### src/rtl/uart_pkg.sv
// Shared definitions for the UART receive path: FSM state encoding, oversampling
// constants and the baud divider calculation.
// Build option: UART_RX_PARITY_EN adds the parity state (8E1 framing).
package uart_pkg;

  // Oversample ticks per bit and the three majority-vote sample points.
  localparam int unsigned OVERSAMPLE    = 16;
  localparam logic [3:0]  SAMPLE_TICK_0 = 4'd7;
  localparam logic [3:0]  SAMPLE_TICK_1 = 4'd8;
  localparam logic [3:0]  SAMPLE_TICK_2 = 4'd9;

  typedef enum logic [2:0] {
    StIdle  = 3'd0,
    StStart = 3'd1,
    StData  = 3'd2,
    StStop  = 3'd3
`ifdef UART_RX_PARITY_EN
    , StParity = 3'd4
`endif
  } uart_rx_state_e;

  // Clocks per oversample tick, rounded to nearest.
  function automatic int unsigned calc_div(input int unsigned clk_freq,
                                           input int unsigned baud);
    return (clk_freq + 8 * baud) / (OVERSAMPLE * baud);
  endfunction

endpackage

### src/rtl/uart_rx_fifo.sv
// Synchronous FIFO with occupancy count; head data read straight from storage
// flops. Simultaneous push and pop on a full FIFO both succeed.
module uart_rx_fifo #(
  parameter int unsigned DEPTH = 16,
  parameter int unsigned WIDTH = 8
) (
  input  logic                     clk,
  input  logic                     rst,
  input  logic                     push,
  input  logic [WIDTH-1:0]         push_data,
  input  logic                     pop,
  output logic [WIDTH-1:0]         rd_data,
  output logic [$clog2(DEPTH):0]   level,
  output logic                     full,
  output logic                     empty
);

  localparam int unsigned AW = $clog2(DEPTH);
  localparam logic [AW:0] LvlFull = (AW + 1)'(DEPTH);

  logic [WIDTH-1:0] mem_q [DEPTH];
  logic [AW-1:0]    wr_ptr_q;
  logic [AW-1:0]    rd_ptr_q;
  logic [AW:0]      level_q;
  logic             push_en;
  logic             pop_en;

  assign full    = (level_q == LvlFull);
  assign empty   = (level_q == '0);
  assign level   = level_q;
  assign rd_data = mem_q[rd_ptr_q];

  // A pop frees the slot in the same cycle, so a full FIFO still accepts a push.
  assign pop_en  = pop && !empty;
  assign push_en = push && (!full || pop_en);

  // Storage, pointers and occupancy.
  always_ff @(posedge clk) begin
    if (rst) begin
      wr_ptr_q <= '0;
      rd_ptr_q <= '0;
      level_q  <= '0;
      for (int i = 0; i < int'(DEPTH); i++) begin
        mem_q[i] <= '0;
      end
    end else begin
      if (push_en) begin
        mem_q[wr_ptr_q] <= push_data;
        wr_ptr_q        <= wr_ptr_q + 1'b1;
      end
      if (pop_en) begin
        rd_ptr_q <= rd_ptr_q + 1'b1;
      end
      case ({push_en, pop_en})
        2'b10:   level_q <= level_q + 1'b1;
        2'b01:   level_q <= level_q - 1'b1;
        default: level_q <= level_q;
      endcase
    end
  end

endmodule

### src/rtl/uart_rx_core.sv
// UART receiver: synchroniser, 16x oversampling, 3-sample majority vote,
// framing FSM and receive FIFO with valid/ready output.
// Build option: UART_RX_PARITY_EN selects 8E1 framing with parity checking;
// otherwise 8N1 and parity_err is tied low.
module uart_rx_core
  import uart_pkg::*;
#(
  parameter int unsigned CLK_FREQ   = 50_000_000,
  parameter int unsigned BAUD       = 115_200,
  parameter int unsigned FIFO_DEPTH = 16
) (
  input  logic                          clk,
  input  logic                          rst,
  input  logic                          uart_rxd,
  output logic [7:0]                    rx_data,
  output logic                          rx_valid,
  input  logic                          rx_ready,
  output logic                          rx_busy,
  output logic                          frame_err,
  output logic                          parity_err,
  output logic                          overrun,
  output logic [$clog2(FIFO_DEPTH):0]   fifo_level
);

  localparam int unsigned DIV  = calc_div(CLK_FREQ, BAUD);
  localparam int unsigned DivW = (DIV > 1) ? $clog2(DIV) : 1;
  localparam logic [DivW-1:0] DivMax = DivW'(DIV - 1);

  uart_rx_state_e state_q, state_d;

  logic            rxd_meta_q, rxd_sync_q, rxd_prev_q;
  logic            fall;
  logic [DivW-1:0] div_cnt_q;
  logic            tick;
  logic [3:0]      tick_cnt_q;
  logic [3:0]      tick_num;
  logic            tick_s0, tick_s1, decide;
  logic            samp0_q, samp1_q;
  logic            maj;
  logic [2:0]      bit_idx_q, bit_idx_d;
  logic [7:0]      shift_q, shift_d;
  logic            wait_high_q, wait_high_d;
  logic            push_req_q, push_req_d;
  logic            frame_q, frame_d;
  logic            fifo_full, fifo_empty;
  logic            pop;

`ifdef UART_RX_PARITY_EN
  logic            perr_pend_q, perr_pend_d;
  logic            perr_q, perr_d;
`endif

  // Two-flop synchroniser plus edge-detect history, all idling high.
  always_ff @(posedge clk) begin
    if (rst) begin
      rxd_meta_q <= 1'b1;
      rxd_sync_q <= 1'b1;
      rxd_prev_q <= 1'b1;
    end else begin
      rxd_meta_q <= uart_rxd;
      rxd_sync_q <= rxd_meta_q;
      rxd_prev_q <= rxd_sync_q;
    end
  end

  assign fall = rxd_prev_q && !rxd_sync_q;

  // Oversample tick divider; held at zero in idle so ticks align to the start edge.
  always_ff @(posedge clk) begin
    if (rst || state_q == StIdle) begin
      div_cnt_q <= '0;
    end else if (div_cnt_q == DivMax) begin
      div_cnt_q <= '0;
    end else begin
      div_cnt_q <= div_cnt_q + 1'b1;
    end
  end

  assign tick = (state_q != StIdle) && (div_cnt_q == DivMax);

  // Tick position within the current bit; wraps every 16 ticks.
  always_ff @(posedge clk) begin
    if (rst || state_q == StIdle) begin
      tick_cnt_q <= '0;
    end else if (tick) begin
      tick_cnt_q <= tick_cnt_q + 4'd1;
    end
  end

  // tick_num is the index of the tick firing now (first tick after the edge is 1).
  assign tick_num = tick_cnt_q + 4'd1;
  assign tick_s0  = tick && (tick_num == SAMPLE_TICK_0);
  assign tick_s1  = tick && (tick_num == SAMPLE_TICK_1);
  assign decide   = tick && (tick_num == SAMPLE_TICK_2);

  // Capture the first two votes; the third is the live synchronised value.
  always_ff @(posedge clk) begin
    if (rst) begin
      samp0_q <= 1'b1;
      samp1_q <= 1'b1;
    end else begin
      if (tick_s0) samp0_q <= rxd_sync_q;
      if (tick_s1) samp1_q <= rxd_sync_q;
    end
  end

  assign maj = (samp0_q & samp1_q) | (samp0_q & rxd_sync_q) | (samp1_q & rxd_sync_q);

  // FSM and datapath state registers.
  always_ff @(posedge clk) begin
    if (rst) begin
      state_q     <= StIdle;
      bit_idx_q   <= '0;
      shift_q     <= '0;
      wait_high_q <= 1'b0;
      push_req_q  <= 1'b0;
      frame_q     <= 1'b0;
    end else begin
      state_q     <= state_d;
      bit_idx_q   <= bit_idx_d;
      shift_q     <= shift_d;
      wait_high_q <= wait_high_d;
      push_req_q  <= push_req_d;
      frame_q     <= frame_d;
    end
  end

`ifdef UART_RX_PARITY_EN
  // Parity result is held from the parity bit until the stop bit is judged.
  always_ff @(posedge clk) begin
    if (rst) begin
      perr_pend_q <= 1'b0;
      perr_q      <= 1'b0;
    end else begin
      perr_pend_q <= perr_pend_d;
      perr_q      <= perr_d;
    end
  end
`endif

  // Next-state logic: framing decisions are made once per bit at the third vote.
  always_comb begin
    state_d     = state_q;
    bit_idx_d   = bit_idx_q;
    shift_d     = shift_q;
    wait_high_d = wait_high_q;
    push_req_d  = 1'b0;
    frame_d     = 1'b0;
`ifdef UART_RX_PARITY_EN
    perr_pend_d = perr_pend_q;
    perr_d      = 1'b0;
`endif
    unique case (state_q)
      StIdle: begin
        if (fall) begin
          state_d     = StStart;
          bit_idx_d   = '0;
          wait_high_d = 1'b0;
`ifdef UART_RX_PARITY_EN
          perr_pend_d = 1'b0;
`endif
        end
      end
      StStart: begin
        // A start bit that votes high was a glitch; drop it silently.
        if (decide) begin
          state_d = maj ? StIdle : StData;
        end
      end
      StData: begin
        if (decide) begin
          shift_d   = {maj, shift_q[7:1]};
          bit_idx_d = bit_idx_q + 3'd1;
          if (bit_idx_q == 3'd7) begin
`ifdef UART_RX_PARITY_EN
            state_d = StParity;
`else
            state_d = StStop;
`endif
          end
        end
      end
`ifdef UART_RX_PARITY_EN
      StParity: begin
        if (decide) begin
          perr_pend_d = maj ^ (^shift_q);
          state_d     = StStop;
        end
      end
`endif
      StStop: begin
        if (wait_high_q) begin
          // Hold off after a framing error until the line idles, so a break
          // is not taken as a new start bit.
          if (rxd_sync_q) begin
            state_d     = StIdle;
            wait_high_d = 1'b0;
          end
        end else if (decide) begin
          if (maj) begin
            push_req_d = 1'b1;
`ifdef UART_RX_PARITY_EN
            perr_d     = perr_pend_q;
`endif
            state_d    = StIdle;
          end else begin
            frame_d     = 1'b1;
            wait_high_d = 1'b1;
          end
        end
      end
      default: state_d = StIdle;
    endcase
  end

  assign pop = rx_valid && rx_ready;

  uart_rx_fifo #(
    .DEPTH (FIFO_DEPTH),
    .WIDTH (8)
  ) u_fifo (
    .clk       (clk),
    .rst       (rst),
    .push      (push_req_q),
    .push_data (shift_q),
    .pop       (pop),
    .rd_data   (rx_data),
    .level     (fifo_level),
    .full      (fifo_full),
    .empty     (fifo_empty)
  );

  assign rx_valid  = !fifo_empty;
  assign rx_busy   = (state_q != StIdle);
  assign frame_err = frame_q;
  // A concurrent pop makes room, so only a push into a full, non-draining FIFO drops.
  assign overrun   = push_req_q && fifo_full && !pop;

`ifdef UART_RX_PARITY_EN
  // Overrun wins when a bad-parity byte is also dropped, keeping pulses exclusive.
  assign parity_err = perr_q && !overrun;
`else
  assign parity_err = 1'b0;
`endif

endmodule
### config.mk
export PLATFORM = ihp-sg13g2
export DESIGN_NAME = uart_rx_core
export DESIGN_NICKNAME = d
export VERILOG_FILES = /design/src/rtl/uart_pkg.sv /design/src/rtl/uart_rx_fifo.sv /design/src/rtl/uart_rx_core.sv
export SDC_FILE = /design/constraint.sdc
export NUM_CORES = 1
export LEC_CHECK = 0
export BUFFER_PORTS_ARGS = -buffer_cell sg13g2_buf_2
export CAP_MARGIN = 5
export CORE_MARGIN = 24
export CORE_UTILIZATION = 48
export DETAILED_ROUTE_END_ITERATION = 16
export PLACE_DENSITY = 0.76
export SKIP_LAST_GASP = 1
export SLEW_MARGIN = 20
export SYNTH_ARGS = -nofsm -noshare
export SYNTH_HDL_FRONTEND = slang
export SYNTH_SLANG_ARGS = --single-unit
### constraint.sdc
create_clock -name clk -period 1.7 [get_ports clk]
set_input_delay 0.085 -clock clk [delete_from_list [all_inputs] [get_ports clk]]
set_output_delay 0.085 -clock clk [all_outputs]
set_load 0.05 [all_outputs]
==> reports/summary.json, run 1 <==
{
  "metal3_layer_wire_length_in_the_routed_design_mm": 11.7,
  "initial_utilization": 0.494,
  "detailed_place_hpwl_mm": 19.6,
  "largest_net_degree_at_the_start_of_global_routing": 17,
  "cts_max_level": 5,
  "global_route_wire_length_before_repair_mm": 42.9,
  "hold_path_class": "primary input to flip-flop",
  "fin_area_sq_um": 19000,
  "total_wirelength_of_the_detailed_routed_design_mm": 27.5,
  "cts_max_path_buffers": 3,
  "register_area_share_after_synthesis": 0.534,
  "numPortBuffers": 20,
  "timing.max_slew.rel_slack": 0.806,
  "die-height_microns": 231,
  "number_of_remaining_drc_errors": 0,
  "width_of_the_die_microns": 231,
  "ir_drop_mv": 6.70,
  "period_share": 0.944,
  "report.final.hold_viol_count": 0,
  "detail_route.wl_per_cell_microns": 26.9,
  "number_of_max_fanout_violations_in_the_final_report": 1,
  "grt_antenna_before_repair": 0,
  "synth.avg_cell_area_sq_um": 21.2,
  "synth_top_cells_by_area": "sg13g2_dfrbpq_1 53%, sg13g2_mux4_1 9.5%, sg13g2_mux2_1 8.6%",
  "yosys_warnings": 1,
  "post-synth-top-area-cell": "sg13g2_dfrbpq_1",
  "gp_congestion": 0.473,
  "failed_checks": "max-fanout violations",
  "postPlaceCellArea_sq_um": 17400,
  "rsz0062_at_grt": "yes",
  "post_synth_inst_count": 759,
  "overflow_left_after_global_routing": 0,
  "synthesis.area_sq_um": 16100,
  "worst-endpoint-arrival_ns": 1.52,
  "clock.fmax_mhz": 623,
  "num-fill-cells": 1590,
  "initialDrtViolationCount": 317,
  "post_cts_setup_driven_buffer_insertion_count": 0,
  "routed-wl-metal4_microns": 969,
  "number_of_vias_per_cell_after_detailed_routing": 5.87,
  "grt_use_total": 0.0689,
  "post-synth-top-count-cell": "sg13g2_dfrbpq_1",
  "clk_pin_slew_worst_paths_ns": 0.03,
  "sequential_cell_area_sq_um": 8570,
  "cts_num_sinks": 175,
  "ios": 22,
  "root_buffer": "sg13g2_buf_8",
  "antenna_violating_nets_post_route": 0,
  "report.power.total_w": 0.0106,
  "postSynth.topFlopCell": "sg13g2_dfrbpq_1",
  "tritoncts.num_buffers": 49,
  "leakagePower_nw": 968,
  "multi_input_comb_area_sq_um": 6610,
  "area_delta_synth_final_pct": 18.3,
  "floorplan.die_area_sq_um": 53300,
  "period_minus_slack_ns": 1.61,
  "layout-drive-gt1-share": 0.0893,
  "cap_violations": 0,
  "coreArea_sq_um": 32500,
  "yosys.area.top_type_share": 0.534,
  "criticalPathCategory": "flip-flop to primary output",
  "final_util": 0.585,
  "wirelength_metal2_mm": 14.8,
  "clock_latency_ns": 0.37,
  "timing.critical_path.required_ns": 1.62,
  "n_tap_cell": 0,
  "ys_types": 35,
  "ys_seq_elements": 175,
  "drt_pass1_iterations": 4,
  "result_of_the_run": "finished, violations left",
  "netlist_top_cells_count": "175 x sg13g2_dfrbpq_1, 76 x sg13g2_mux2_1, 71 x sg13g2_nor2b_1, 69 x sg13g2_o21ai_1, 56 x sg13g2_nand3b_1",
  "final-max-slew-violation-count": 0,
  "num-nets-final": 1010,
  "finalSetupViolCount": 0,
  "pre_cts_slack_ns": 0.177,
  "placement_rows": 47,
  "crit_path_start_kind": "flip-flop",
  "worst_case_clock_skew_ns": 0.00560,
  "first_global_vias": 6359,
  "total_power_per_unit_cell_area_nw_per_um2": 558,
  "worst_hold_slack_ns": 0.161,
  "highest_fanout_seen_on_the_critical_path": 8,
  "number_of_vias_after_detailed_routing": 5977,
  "cts_tree": "done",
  "critical_path.endpoint_type": "primary output",
  "max_slew.worst_pin.slew_ns": 0.487,
  "finalWorstSetupSlack_ns": 0.0948,
  "antenna_cells": 0
}
==> stage by stage <==
stage,std cells,setup TNS [ns]
detailed placement,953,0
global placement,953,0
finish,1019,0
global route,1019,-0.00744
CTS,1019,0
floorplan,933,0
==> worst paths after layout <==
check / start / end / slack [ns] / cells past startpoint
min reg2reg: rxd_meta_q / rxd_sync_q / 0.28 / 1
max reg2reg: u_fifo.level[1] / u_fifo.mem_q[11][7] / 0.18 / 5
min: rx_ready / u_fifo.wr_ptr_q[2] / 0.16 / 6
max: flip-flop / rx_data[4] / 0.09 / 5
==> cell usage in the layout (no fill, tap or decap), types with 15 or more instances in the layout <==
master           instances
sg13g2_buf_16           16
sg13g2_nand2_1          23
sg13g2_mux4_1           40
sg13g2_buf_8            37
sg13g2_nor2b_1          71
sg13g2_nor2_1           41
sg13g2_inv_1            34
sg13g2_buf_2            24
sg13g2_o21ai_1          69
sg13g2_nand3_1          15
sg13g2_mux2_1           76
sg13g2_buf_1            65
sg13g2_dfrbpq_1        174
sg13g2_nand3b_1         56
sg13g2_tiehi           175
==> critical path, cell delays in order (launching register included) <==
cell and delay, ns:
sg13g2_dfrbpq_1 0.35, sg13g2_buf_1 0.19, sg13g2_buf_8 0.12, sg13g2_mux4_1 0.13
sg13g2_mux4_1 0.21, sg13g2_buf_2 0.16
==> cell type report <==
type | count | share of cell area
Sequential cell | 175 | 0.451
Tie cell | 176 | 0.0672
Multi-Input combinational cell | 488 | 0.348
Inverter | 19 | 0.00544
Clock inverter | 15 | 0.00430
Clock buffer | 49 | 0.0792
Timing Repair Buffer | 97 | 0.0445
==> cell families (layout without fill, tap and decap cells) <==
| group | Yosys count | count (layout) | share of synthesized area |
|---|---|---|---|
| and+or+nand+nor | 268 | 268 | 0.163 |
| DFF | 175 | 175 | 0.534 |
| muxes | 116 | 116 | 0.181 |
| buffers and inverters | 94 | 180 | 0.0537 |
| AOI/OAI and AO/OA | 82 | 82 | 0.0484 |
| xor gates and xnor gates | 22 | 22 | 0.0199 |
| other | 2 | 176 | 0.000904 |
==> where the power goes <==
part	internal (W)	total, W	switching, W
sequential	0.00564	0.00570	0.0000597
combinational	0.000345	0.000742	0.000397
clock	0.00282	0.00416	0.00135
==> registers in the layout (all words and copies together) (netlist names), 2 cells and up, named ones only <==
| name | cells |
|---|---|
| u_fifo.wr_ptr_q | 4 |
| state_q | 2 |
| tick_cnt_q | 4 |
| u_fifo.level | 5 |
| div_cnt_q | 5 |
| bit_idx_q | 3 |
| u_fifo.mem_q | 128 |
| shift_q | 8 |
| u_fifo.rd_ptr_q | 4 |
==> routing by layer <==
| metal | global-route usage | share of wire | vias to the layer above |
|---|---|---|---|
| Metal4 | 0.000323 | 0.035 | 2 |
| Metal1 | - | - | 3168 |
| Metal5 | 0 | 0.0015 | - |
| Metal2 | 0.173 | 0.54 | 2679 |
| Metal3 | 0.109 | 0.42 | 128 |
==> what timing repair did <==
action	4_1_cts	5_1_grt
hold buffers	2	0
gates cloned	0	0
pin swaps	0	0
hold endpoints to repair	4	0
endpoints found under the setup margin	3	7
gates resized for setup	2	3
(Power assumes the default switching activity.)
==> run 2: changes to the inputs <==
==> constraint.sdc (replaced) <==
create_clock -name clk -period 1.7 [get_ports clk]
set_input_delay 0.34 -clock clk [delete_from_list [all_inputs] [get_ports clk]]
set_output_delay 0.34 -clock clk [all_outputs]
set_load 0.05 [all_outputs]
==> run 2 against run 1 <==
Effect of this change: the flow finishes with violations (max-fanout violations, negative setup slack); register-to-register slack better by 0.03 ns; sequential share of layout area is 0.53 points lower; combinational power is 5.9% higher; final area is 1.2% higher; total power is 0.46% higher; die area stayed put; final cell count is 0.88% higher; critical path depth stayed put; clock power hardly changed; via count is 0.37% higher; worst setup slack worse by 0.12 ns; clock-buffer cell count stayed put; largest cell class unchanged.
==> reports/summary.json, run 2 (synthesized netlist as in run 1, its figures left out) <==
{
  "layout_common_cells": {"value": "175 x sg13g2_tiehi, 173 x sg13g2_dfrbpq_1, 76 x sg13g2_mux2_1", "change": "was 175 x sg13g2_tiehi, 174 x sg13g2_dfrbpq_1, 76 x sg13g2_mux2_1"},
  "highest_fanout_seen_on_the_critical_path": {"value": 7, "change": "was 8"},
  "floorplan.die_area": {"value": 53300, "unit": "sq um", "change": "unchanged"},
  "report.final.hold_viol_count": {"value": 0, "change": "unchanged"},
  "timing.max_slew.rel_slack": {"value": 0.856, "change": "was 0.806"},
  "total_power_per_unit_cell_area": {"value": 554, "unit": "nW/um^2", "change": "was 558 nW/um^2"},
  "n_tap_cell": {"value": 0, "change": "unchanged"},
  "area_delta_synth_final": {"value": 19.7, "unit": "%", "change": "was 18.3%"},
  "reg_top3": {"value": "u_fifo.mem_q x128, shift_q x8", "change": "unchanged"},
  "p_int": {"value": 0.00884, "unit": "W", "change": "was 0.00880 W"},
  "die-height": {"value": 231, "unit": "microns", "change": "unchanged"},
  "first_global_vias": {"value": 6245, "change": "was 6,359"},
  "crit_path_start_kind": {"value": "flip-flop", "change": "unchanged"},
  "placement_rows": {"value": 47, "change": "unchanged"},
  "detail_route.wl_per_cell": {"value": 27.5, "unit": "microns", "change": "was 26.9 microns"},
  "clock.fmax": {"value": 581, "unit": "MHz", "change": "was 623 MHz"},
  "drt_pass1_iterations": {"value": 4, "change": "unchanged"},
  "numPortBuffers": {"value": 20, "change": "unchanged"},
  "period_minus_slack": {"value": 1.72, "unit": "ns", "change": "was 1.61 ns"},
  "worst_case_clock_skew": {"value": 0.00696, "unit": "ns", "change": "was 0.00560 ns"},
  "period_share": {"value": 1.01, "change": "was 0.944"},
  "netSwitchingPower": {"value": 0.00181, "unit": "W", "change": "was 0.00180 W"},
  "largest_net_degree_at_the_start_of_global_routing": {"value": 17, "change": "unchanged"},
  "tritoncts.num_buffers": {"value": 49, "change": "unchanged"},
  "finalWorstSetupSlack": {"value": -0.0226, "unit": "ns", "change": "was 0.0948 ns"},
  "initial_utilization": {"value": 0.494, "change": "unchanged"},
  "ir_drop": {"value": 6.62, "unit": "mV", "change": "was 6.70 mV"},
  "cts_max_level": {"value": 5, "change": "unchanged"},
  "holdBufCountCts": {"value": 0, "change": "was 2"},
  "ios": {"value": 22, "change": "unchanged"},
  "combinationalPowerShare": {"value": 0.074, "change": "was 0.070"},
  "result_of_the_run": {"value": "finished, violations left", "change": "unchanged"},
  "cts_max_path_buffers": {"value": 3, "change": "unchanged"},
  "antenna_violating_nets_post_route": {"value": 0, "change": "unchanged"},
  "post_layout_nonfiller_instances": {"value": 1028, "change": "was 1,019"},
  "routed-wl-metal4": {"value": 922, "unit": "microns", "change": "was 969 microns"},
  "grt_antenna_before_repair": {"value": 0, "change": "unchanged"},
  "detailed_place_hpwl": {"value": 19.7, "unit": "mm", "change": "was 19.6 mm"},
  "max_slew.worst_pin.slew": {"value": 0.361, "unit": "ns", "change": "was 0.487 ns"},
  "clock_latency": {"value": 0.37, "unit": "ns", "change": "about the same"},
  "final-max-slew-violation-count": {"value": 0, "change": "unchanged"},
  "sw_frac_of_total": {"value": 0.170, "change": "about the same"},
  "antenna_cells": {"value": 0, "change": "unchanged"},
  "hold_path_class": {"value": "primary input to flip-flop", "change": "unchanged"},
  "dpl.cell_count": {"value": 958, "change": "was 953"},
  "worst_hold_slack": {"value": 0.130, "unit": "ns", "change": "was 0.161 ns"},
  "overflow_left_after_global_routing": {"value": 0, "change": "unchanged"},
  "width_of_the_die": {"value": 231, "unit": "microns", "change": "unchanged"},
  "metal3_layer_wire_length_in_the_routed_design": {"value": 12.0, "unit": "mm", "change": "was 11.7 mm"},
  "number_of_remaining_drc_errors": {"value": 0, "change": "unchanged"},
  "criticalPathCategory": {"value": "flip-flop to primary output", "change": "unchanged"},
  "cts_num_sinks": {"value": 175, "change": "unchanged"},
  "gp_congestion": {"value": 0.476, "change": "was 0.473"},
  "finalSetupViolCount": {"value": 6, "change": "was 0"},
  "coreArea": {"value": 32500, "unit": "sq um", "change": "unchanged"},
  "number_of_vias_after_detailed_routing": {"value": 5999, "change": "was 5,977"},
  "wirelength_metal2": {"value": 15.4, "unit": "mm", "change": "was 14.8 mm"},
  "num-nets-final": {"value": 1019, "change": "was 1,010"},
  "root_buffer": {"value": "sg13g2_buf_8", "change": "unchanged"},
  "seq_power_share": {"value": 0.534, "change": "was 0.538"},
  "failed_checks": {"value": "max-fanout violations, negative setup slack", "change": "was max-fanout violations"},
  "layout-drive-gt1-share": {"value": 0.102, "change": "was 0.0893"},
  "largest_register_ffs": {"value": 128, "change": "unchanged"},
  "initialDrtViolationCount": {"value": 321, "change": "was 317"},
  "number_of_max_fanout_violations_in_the_final_report": {"value": 1, "change": "unchanged"},
  "leakagePower": {"value": 950, "unit": "nW", "change": "was 968 nW"},
  "cap_violations": {"value": 0, "change": "unchanged"},
  "critical_path.endpoint_type": {"value": "primary output", "change": "unchanged"},
  "cts_tree": {"value": "done", "change": "unchanged"},
  "grt_use_total": {"value": 0.0704, "change": "was 0.0689"},
  "rsz0062_at_grt": {"value": "yes", "change": "unchanged"},
  "timing.critical_path.required": {"value": 1.36, "unit": "ns", "change": "was 1.62 ns"},
  "clockPowerShare": {"value": 0.392, "change": "about the same"},
  "global_route_wire_length_before_repair": {"value": 43.5, "unit": "mm", "change": "was 42.9 mm"},
  "fin_tns_setup": {"value": -0.0433, "unit": "ns", "change": "was 0 ns"},
  "largest-register": {"value": "u_fifo.mem_q", "change": "unchanged"},
  "number_of_vias_per_cell_after_detailed_routing": {"value": 5.84, "change": "was 5.87"},
  "worst-endpoint-arrival": {"value": 1.38, "unit": "ns", "change": "was 1.52 ns"},
  "total_wirelength_of_the_detailed_routed_design": {"value": 28.3, "unit": "mm", "change": "was 27.5 mm"},
  "clk_pin_slew_worst_paths": {"value": 0.03, "unit": "ns", "change": "about the same"},
  "layout_commonest_cell": {"value": "sg13g2_tiehi", "change": "unchanged"}
}
run 2: cell types whose count changed in the layout (fill, tap and decap cells not counted), sizes merged:
cell         delta
buf            +11
dlygate4sd3     -2
run 2: power by group through the flow:
stage / clock network [W] / logic (W) / registers (W)
after floorplan: 0 / 0.000577 / 0.00576
after global placement: 0 / 0.000720 / 0.00574
after detailed placement: 0 / 0.000723 / 0.00575
after CTS: 0.00420 / 0.000753 / 0.00569
after global routing: 0.00440 / 0.000851 / 0.00570
final: 0.00417 / 0.000786 / 0.00569
run 2: critical path: stages, from the launching register on:
cell             delay, ns
sg13g2_dfrbpq_2       0.26
sg13g2_buf_8          0.11
sg13g2_buf_16         0.08
sg13g2_mux4_1         0.23
sg13g2_mux4_1         0.21
sg13g2_buf_4          0.12
run 2: final cells by class:
type,count,area [sq um]
repair buffers,106,1070
fillers,1608,13300
tie cells,176,1280
clock inverters,15,81.6
inverters,19,105
flip-flops and latches,175,8580
multi-input cells,488,6610
clock buffers,49,1500
run 2: what timing repair did:
action / 4_1_cts / 5_1_grt
endpoints found under the setup margin: 9 / 10
setup buffers: 2 / 4
gates resized for setup: 25 / 7
pin swaps: 0 / 2
run 2: worst paths after layout:
check,start,end,slack (ns),cells after the start
min reg2reg,rxd_meta_q,rxd_sync_q,0.28,1
min,uart_rxd,rxd_meta_q,0.13,2
max,flip-flop,rx_data[6],-0.02,5
max reg2reg,u_fifo.level[1],u_fifo.mem_q[0][5],0.21,7
run 2: routing by layer:
| metal | GRT usage | part of all wire | up-vias |
|---|---|---|---|
| Metal1 | - | - | 3182 |
| Metal4 | 0.00162 | 0.033 | 0 |
| Metal2 | 0.179 | 0.54 | 2709 |
| Metal5 | 0 | 0 | - |
| Metal3 | 0.108 | 0.42 | 108 |
run 2: metrics by stage:
step                setup slack [ns]  power (W)  area, sq um  utilization
floorplan                      0.234    0.00633        17300            -
global placement               0.110    0.00646        17400        0.535
detailed placement            0.0934    0.00647        17400        0.535
CTS                          -0.0603     0.0106        19100        0.589
global route                  -0.108     0.0109        19200        0.592
finish                       -0.0226     0.0107        19200        0.592
==> run 3: changes to the inputs <==
--- a/config.mk
+++ b/config.mk
@@ -9,6 +9,7 @@
 export CAP_MARGIN = 5
 export CORE_MARGIN = 24
 export CORE_UTILIZATION = 48
+export CTS_BUF_LIST = sg13g2_buf_16
 export DETAILED_ROUTE_END_ITERATION = 16
 export PLACE_DENSITY = 0.76
 export SKIP_LAST_GASP = 1
==> run 3 against run 2 <==
Effect of this change: the run ends with max-fanout violations unresolved; combinational power is 3.4% lower; sequential power hardly changed; largest cell class unchanged; critical path depth is 1 lower; worst setup slack better by 0.047 ns; non-clock buffer count is 2 lower; fmax is 2.8% higher.
==> reports/summary.json, run 3 (synthesized netlist as in run 1, its figures left out) <==
{
  "criticalPathCategory": {"value": "flip-flop to primary output", "change": "unchanged"},
  "drt_pass1_iterations": {"value": 4, "change": "unchanged"},
  "grt_use_total": {"value": 0.0710, "change": "was 0.0704"},
  "cts_num_sinks": {"value": 175, "change": "unchanged"},
  "clock.fmax": {"value": 597, "unit": "MHz", "change": "was 581 MHz"},
  "floorplan.die_area": {"value": 53300, "unit": "sq um", "change": "unchanged"},
  "overflow_left_after_global_routing": {"value": 0, "change": "unchanged"},
  "layout-drive-gt1-share": {"value": 0.0984, "change": "was 0.102"},
  "grt_antenna_before_repair": {"value": 0, "change": "unchanged"},
  "period_share": {"value": 0.986, "change": "was 1.01"},
  "placement_rows": {"value": 47, "change": "unchanged"},
  "detailed_place_hpwl": {"value": 19.7, "unit": "mm", "change": "unchanged"},
  "numPortBuffers": {"value": 20, "change": "unchanged"},
  "tritoncts.num_buffers": {"value": 49, "change": "unchanged"},
  "root_buffer": {"value": "sg13g2_buf_16", "change": "was sg13g2_buf_8"},
  "coreArea": {"value": 32500, "unit": "sq um", "change": "unchanged"},
  "cts_tree": {"value": "done", "change": "unchanged"},
  "number_of_remaining_drc_errors": {"value": 0, "change": "unchanged"},
  "clk_pin_slew_worst_paths": {"value": 0.02, "unit": "ns", "change": "was 0.03 ns"},
  "timing.critical_path.required": {"value": 1.36, "unit": "ns", "change": "about the same"},
  "n_tap_cell": {"value": 0, "change": "unchanged"},
  "layout_commonest_cell": {"value": "sg13g2_tiehi", "change": "unchanged"},
  "initialDrtViolationCount": {"value": 344, "change": "was 321"},
  "number_of_max_fanout_violations_in_the_final_report": {"value": 1, "change": "unchanged"},
  "result_of_the_run": {"value": "finished, violations left", "change": "unchanged"},
  "holdBufCountCts": {"value": 0, "change": "unchanged"},
  "failed_checks": {"value": "max-fanout violations", "change": "was max-fanout violations, negative setup slack"},
  "area_delta_synth_final": {"value": 23.3, "unit": "%", "change": "was 19.7%"},
  "final-max-slew-violation-count": {"value": 0, "change": "unchanged"},
  "largest-register": {"value": "u_fifo.mem_q", "change": "unchanged"},
  "reg2regPathDepth": {"value": 6, "change": "was 7"},
  "fin_tns_setup": {"value": 0, "unit": "ns", "change": "was -0.0433 ns"},
  "ir_drop": {"value": 8.62, "unit": "mV", "change": "was 6.62 mV"},
  "finalWorstSetupSlack": {"value": 0.0240, "unit": "ns", "change": "was -0.0226 ns"},
  "crit_path_start_kind": {"value": "flip-flop", "change": "unchanged"},
  "rsz0062_at_grt": {"value": "yes", "change": "unchanged"},
  "timing.critical_path.to": {"value": "rx_data[6]", "change": "unchanged"},
  "ios": {"value": 22, "change": "unchanged"},
  "reg_top3": {"value": "u_fifo.mem_q x128, shift_q x8", "change": "unchanged"},
  "report.final.hold_viol_count": {"value": 0, "change": "unchanged"},
  "regToRegSetupSlack": {"value": 0.24, "unit": "ns", "change": "was 0.21 ns"},
  "largest_register_ffs": {"value": 128, "change": "unchanged"},
  "leakagePower": {"value": 933, "unit": "nW", "change": "was 950 nW"},
  "multi_input_comb_area": {"value": 6610, "unit": "sq um", "change": "about the same"},
  "antenna_violating_nets_post_route": {"value": 0, "change": "unchanged"},
  "number_of_vias_after_detailed_routing": {"value": 5991, "change": "was 5,999"},
  "clock_latency": {"value": 0.29, "unit": "ns", "change": "was 0.37 ns"},
  "first_global_vias": {"value": 6263, "change": "was 6,245"},
  "antenna_cells": {"value": 0, "change": "unchanged"},
  "rr_endpoint": {"value": "shift_q[2]", "change": "was u_fifo.mem_q[0][5]"},
  "period_minus_slack": {"value": 1.68, "unit": "ns", "change": "was 1.72 ns"},
  "cts_max_path_buffers": {"value": 3, "change": "unchanged"},
  "global_route_wire_length_before_repair": {"value": 43.9, "unit": "mm", "change": "was 43.5 mm"},
  "num-fill-cells": {"value": 1556, "change": "was 1,608"},
  "detail_route.wl_per_cell": {"value": 27.8, "unit": "microns", "change": "was 27.5 microns"},
  "timing.rr.start": {"value": "div_cnt_q[2]", "change": "was u_fifo.level[1]"},
  "finalSetupViolCount": {"value": 0, "change": "was 6"},
  "sequential_cell_area": {"value": 8580, "unit": "sq um", "change": "unchanged"},
  "highest_fanout_seen_on_the_critical_path": {"value": 5, "change": "was 7"},
  "pre_cts_slack": {"value": 0.0934, "unit": "ns", "change": "unchanged"},
  "cap_violations": {"value": 0, "change": "unchanged"},
  "number_of_vias_per_cell_after_detailed_routing": {"value": 5.84, "change": "about the same"},
  "max_slew.worst_pin.slew": {"value": 0.393, "unit": "ns", "change": "was 0.361 ns"},
  "total_wirelength_of_the_detailed_routed_design": {"value": 28.5, "unit": "mm", "change": "was 28.3 mm"},
  "critical_path.endpoint_type": {"value": "primary output", "change": "unchanged"},
  "largest_net_degree_at_the_start_of_global_routing": {"value": 17, "change": "unchanged"},
  "dpl.cell_count": {"value": 958, "change": "unchanged"},
  "hold_path_class": {"value": "primary input to flip-flop", "change": "unchanged"},
  "timing.max_slew.rel_slack": {"value": 0.843, "change": "was 0.856"},
  "initial_utilization": {"value": 0.494, "change": "unchanged"},
  "width_of_the_die": {"value": 231, "unit": "microns", "change": "unchanged"},
  "total_power_per_unit_cell_area": {"value": 617, "unit": "nW/um^2", "change": "was 554 nW/um^2"},
  "worst_case_clock_skew": {"value": 0.00364, "unit": "ns", "change": "was 0.00696 ns"},
  "die-height": {"value": 231, "unit": "microns", "change": "unchanged"},
  "num-nets-final": {"value": 1017, "change": "was 1,019"},
  "cts_max_level": {"value": 5, "change": "unchanged"},
  "gp_congestion": {"value": 0.476, "change": "unchanged"},
  "worst-endpoint-arrival": {"value": 1.34, "unit": "ns", "change": "was 1.38 ns"},
  "postPlaceCellArea": {"value": 17400, "unit": "sq um", "change": "unchanged"},
  "post_layout_nonfiller_instances": {"value": 1026, "change": "was 1,028"},
  "layout_common_cells": {"value": "175 x sg13g2_tiehi, 173 x sg13g2_dfrbpq_1, 76 x sg13g2_mux2_1", "change": "unchanged"},
  "fin_area": {"value": 19800, "unit": "sq um", "change": "was 19,200 sq um"}
}
run 3: changes by cell type in the layout (fill, tap and decap cells not counted), moves of 2 or more:
cell / before / now
sg13g2_buf_16: 18 / 49
sg13g2_buf_4: 9 / 7
sg13g2_buf_8: 40 / 5
sg13g2_buf_2: 23 / 27
run 3: through the flow:
stage | util | power [W] | hold slack [ns]
final | 0.610 | 0.0122 | 0.217
after global routing | 0.610 | 0.0125 | 0.193
after CTS | 0.608 | 0.0122 | 0.198
after detailed placement | 0.535 | 0.00647 | 0.275
after global placement | 0.535 | 0.00646 | 0.272
after floorplan | - | 0.00633 | 0.262
run 3: area by class of cell:
type | count | area share
Tie cell | 176 | 0.0645
Inverter | 19 | 0.00522
Sequential cell | 175 | 0.433
Multi-Input combinational cell | 488 | 0.334
Clock inverter | 15 | 0.00412
Clock buffer | 49 | 0.112
Timing Repair Buffer | 104 | 0.0473
run 3: metal layers:
layer / routed length [microns] / track usage / vias up / share of wire
Metal2: 15900 / 0.179 / 2693 / 0.56
Metal4: 687 / 0.00307 / 0 / 0.024
Metal1: - / - / 3178 / -
Metal3: 12000 / 0.110 / 120 / 0.42
Metal5: 0 / 0 / - / 0
run 3: power by group:
| part | total (W) | internal (W) | switching (W) |
|---|---|---|---|
| registers | 0.00571 | 0.00565 | 0.0000518 |
| logic | 0.000759 | 0.000362 | 0.000396 |
| clock network | 0.00576 | 0.00420 | 0.00157 |
| total | 0.0122 | 0.0102 | 0.00201 |
run 3: how the worst min path moves through the flow:
| stage | from | end | slack [ns] | cells past startpoint |
|---|---|---|---|---|
| 6_report | uart_rxd | rxd_meta_q | 0.22 | 2 |
| 3_3_place_gp | rxd_meta_q | rxd_sync_q | 0.27 | 1 |
| 3_5_place_dp | rxd_meta_q | rxd_sync_q | 0.28 | 1 |
| 2_1_floorplan | u_fifo.mem_q[7][0] | u_fifo.mem_q[7][0] | 0.26 | 2 |
| 4_1_cts | uart_rxd | rxd_meta_q | 0.20 | 2 |
| 5_1_grt | uart_rxd | rxd_meta_q | 0.19 | 2 |
run 3: critical path, cell delays in order, from the launching register on:
cell	delay, ns
sg13g2_dfrbpq_2	0.26
sg13g2_buf_4	0.17
sg13g2_mux4_1	0.26
sg13g2_mux4_1	0.21
sg13g2_buf_2	0.15
run 3: what timing repair did:
action                                  CTS  global route
endpoints found under the setup margin    8             9
setup buffers                             0             4
endpoints found under the hold margin     0             0
resized for setup                        14             5
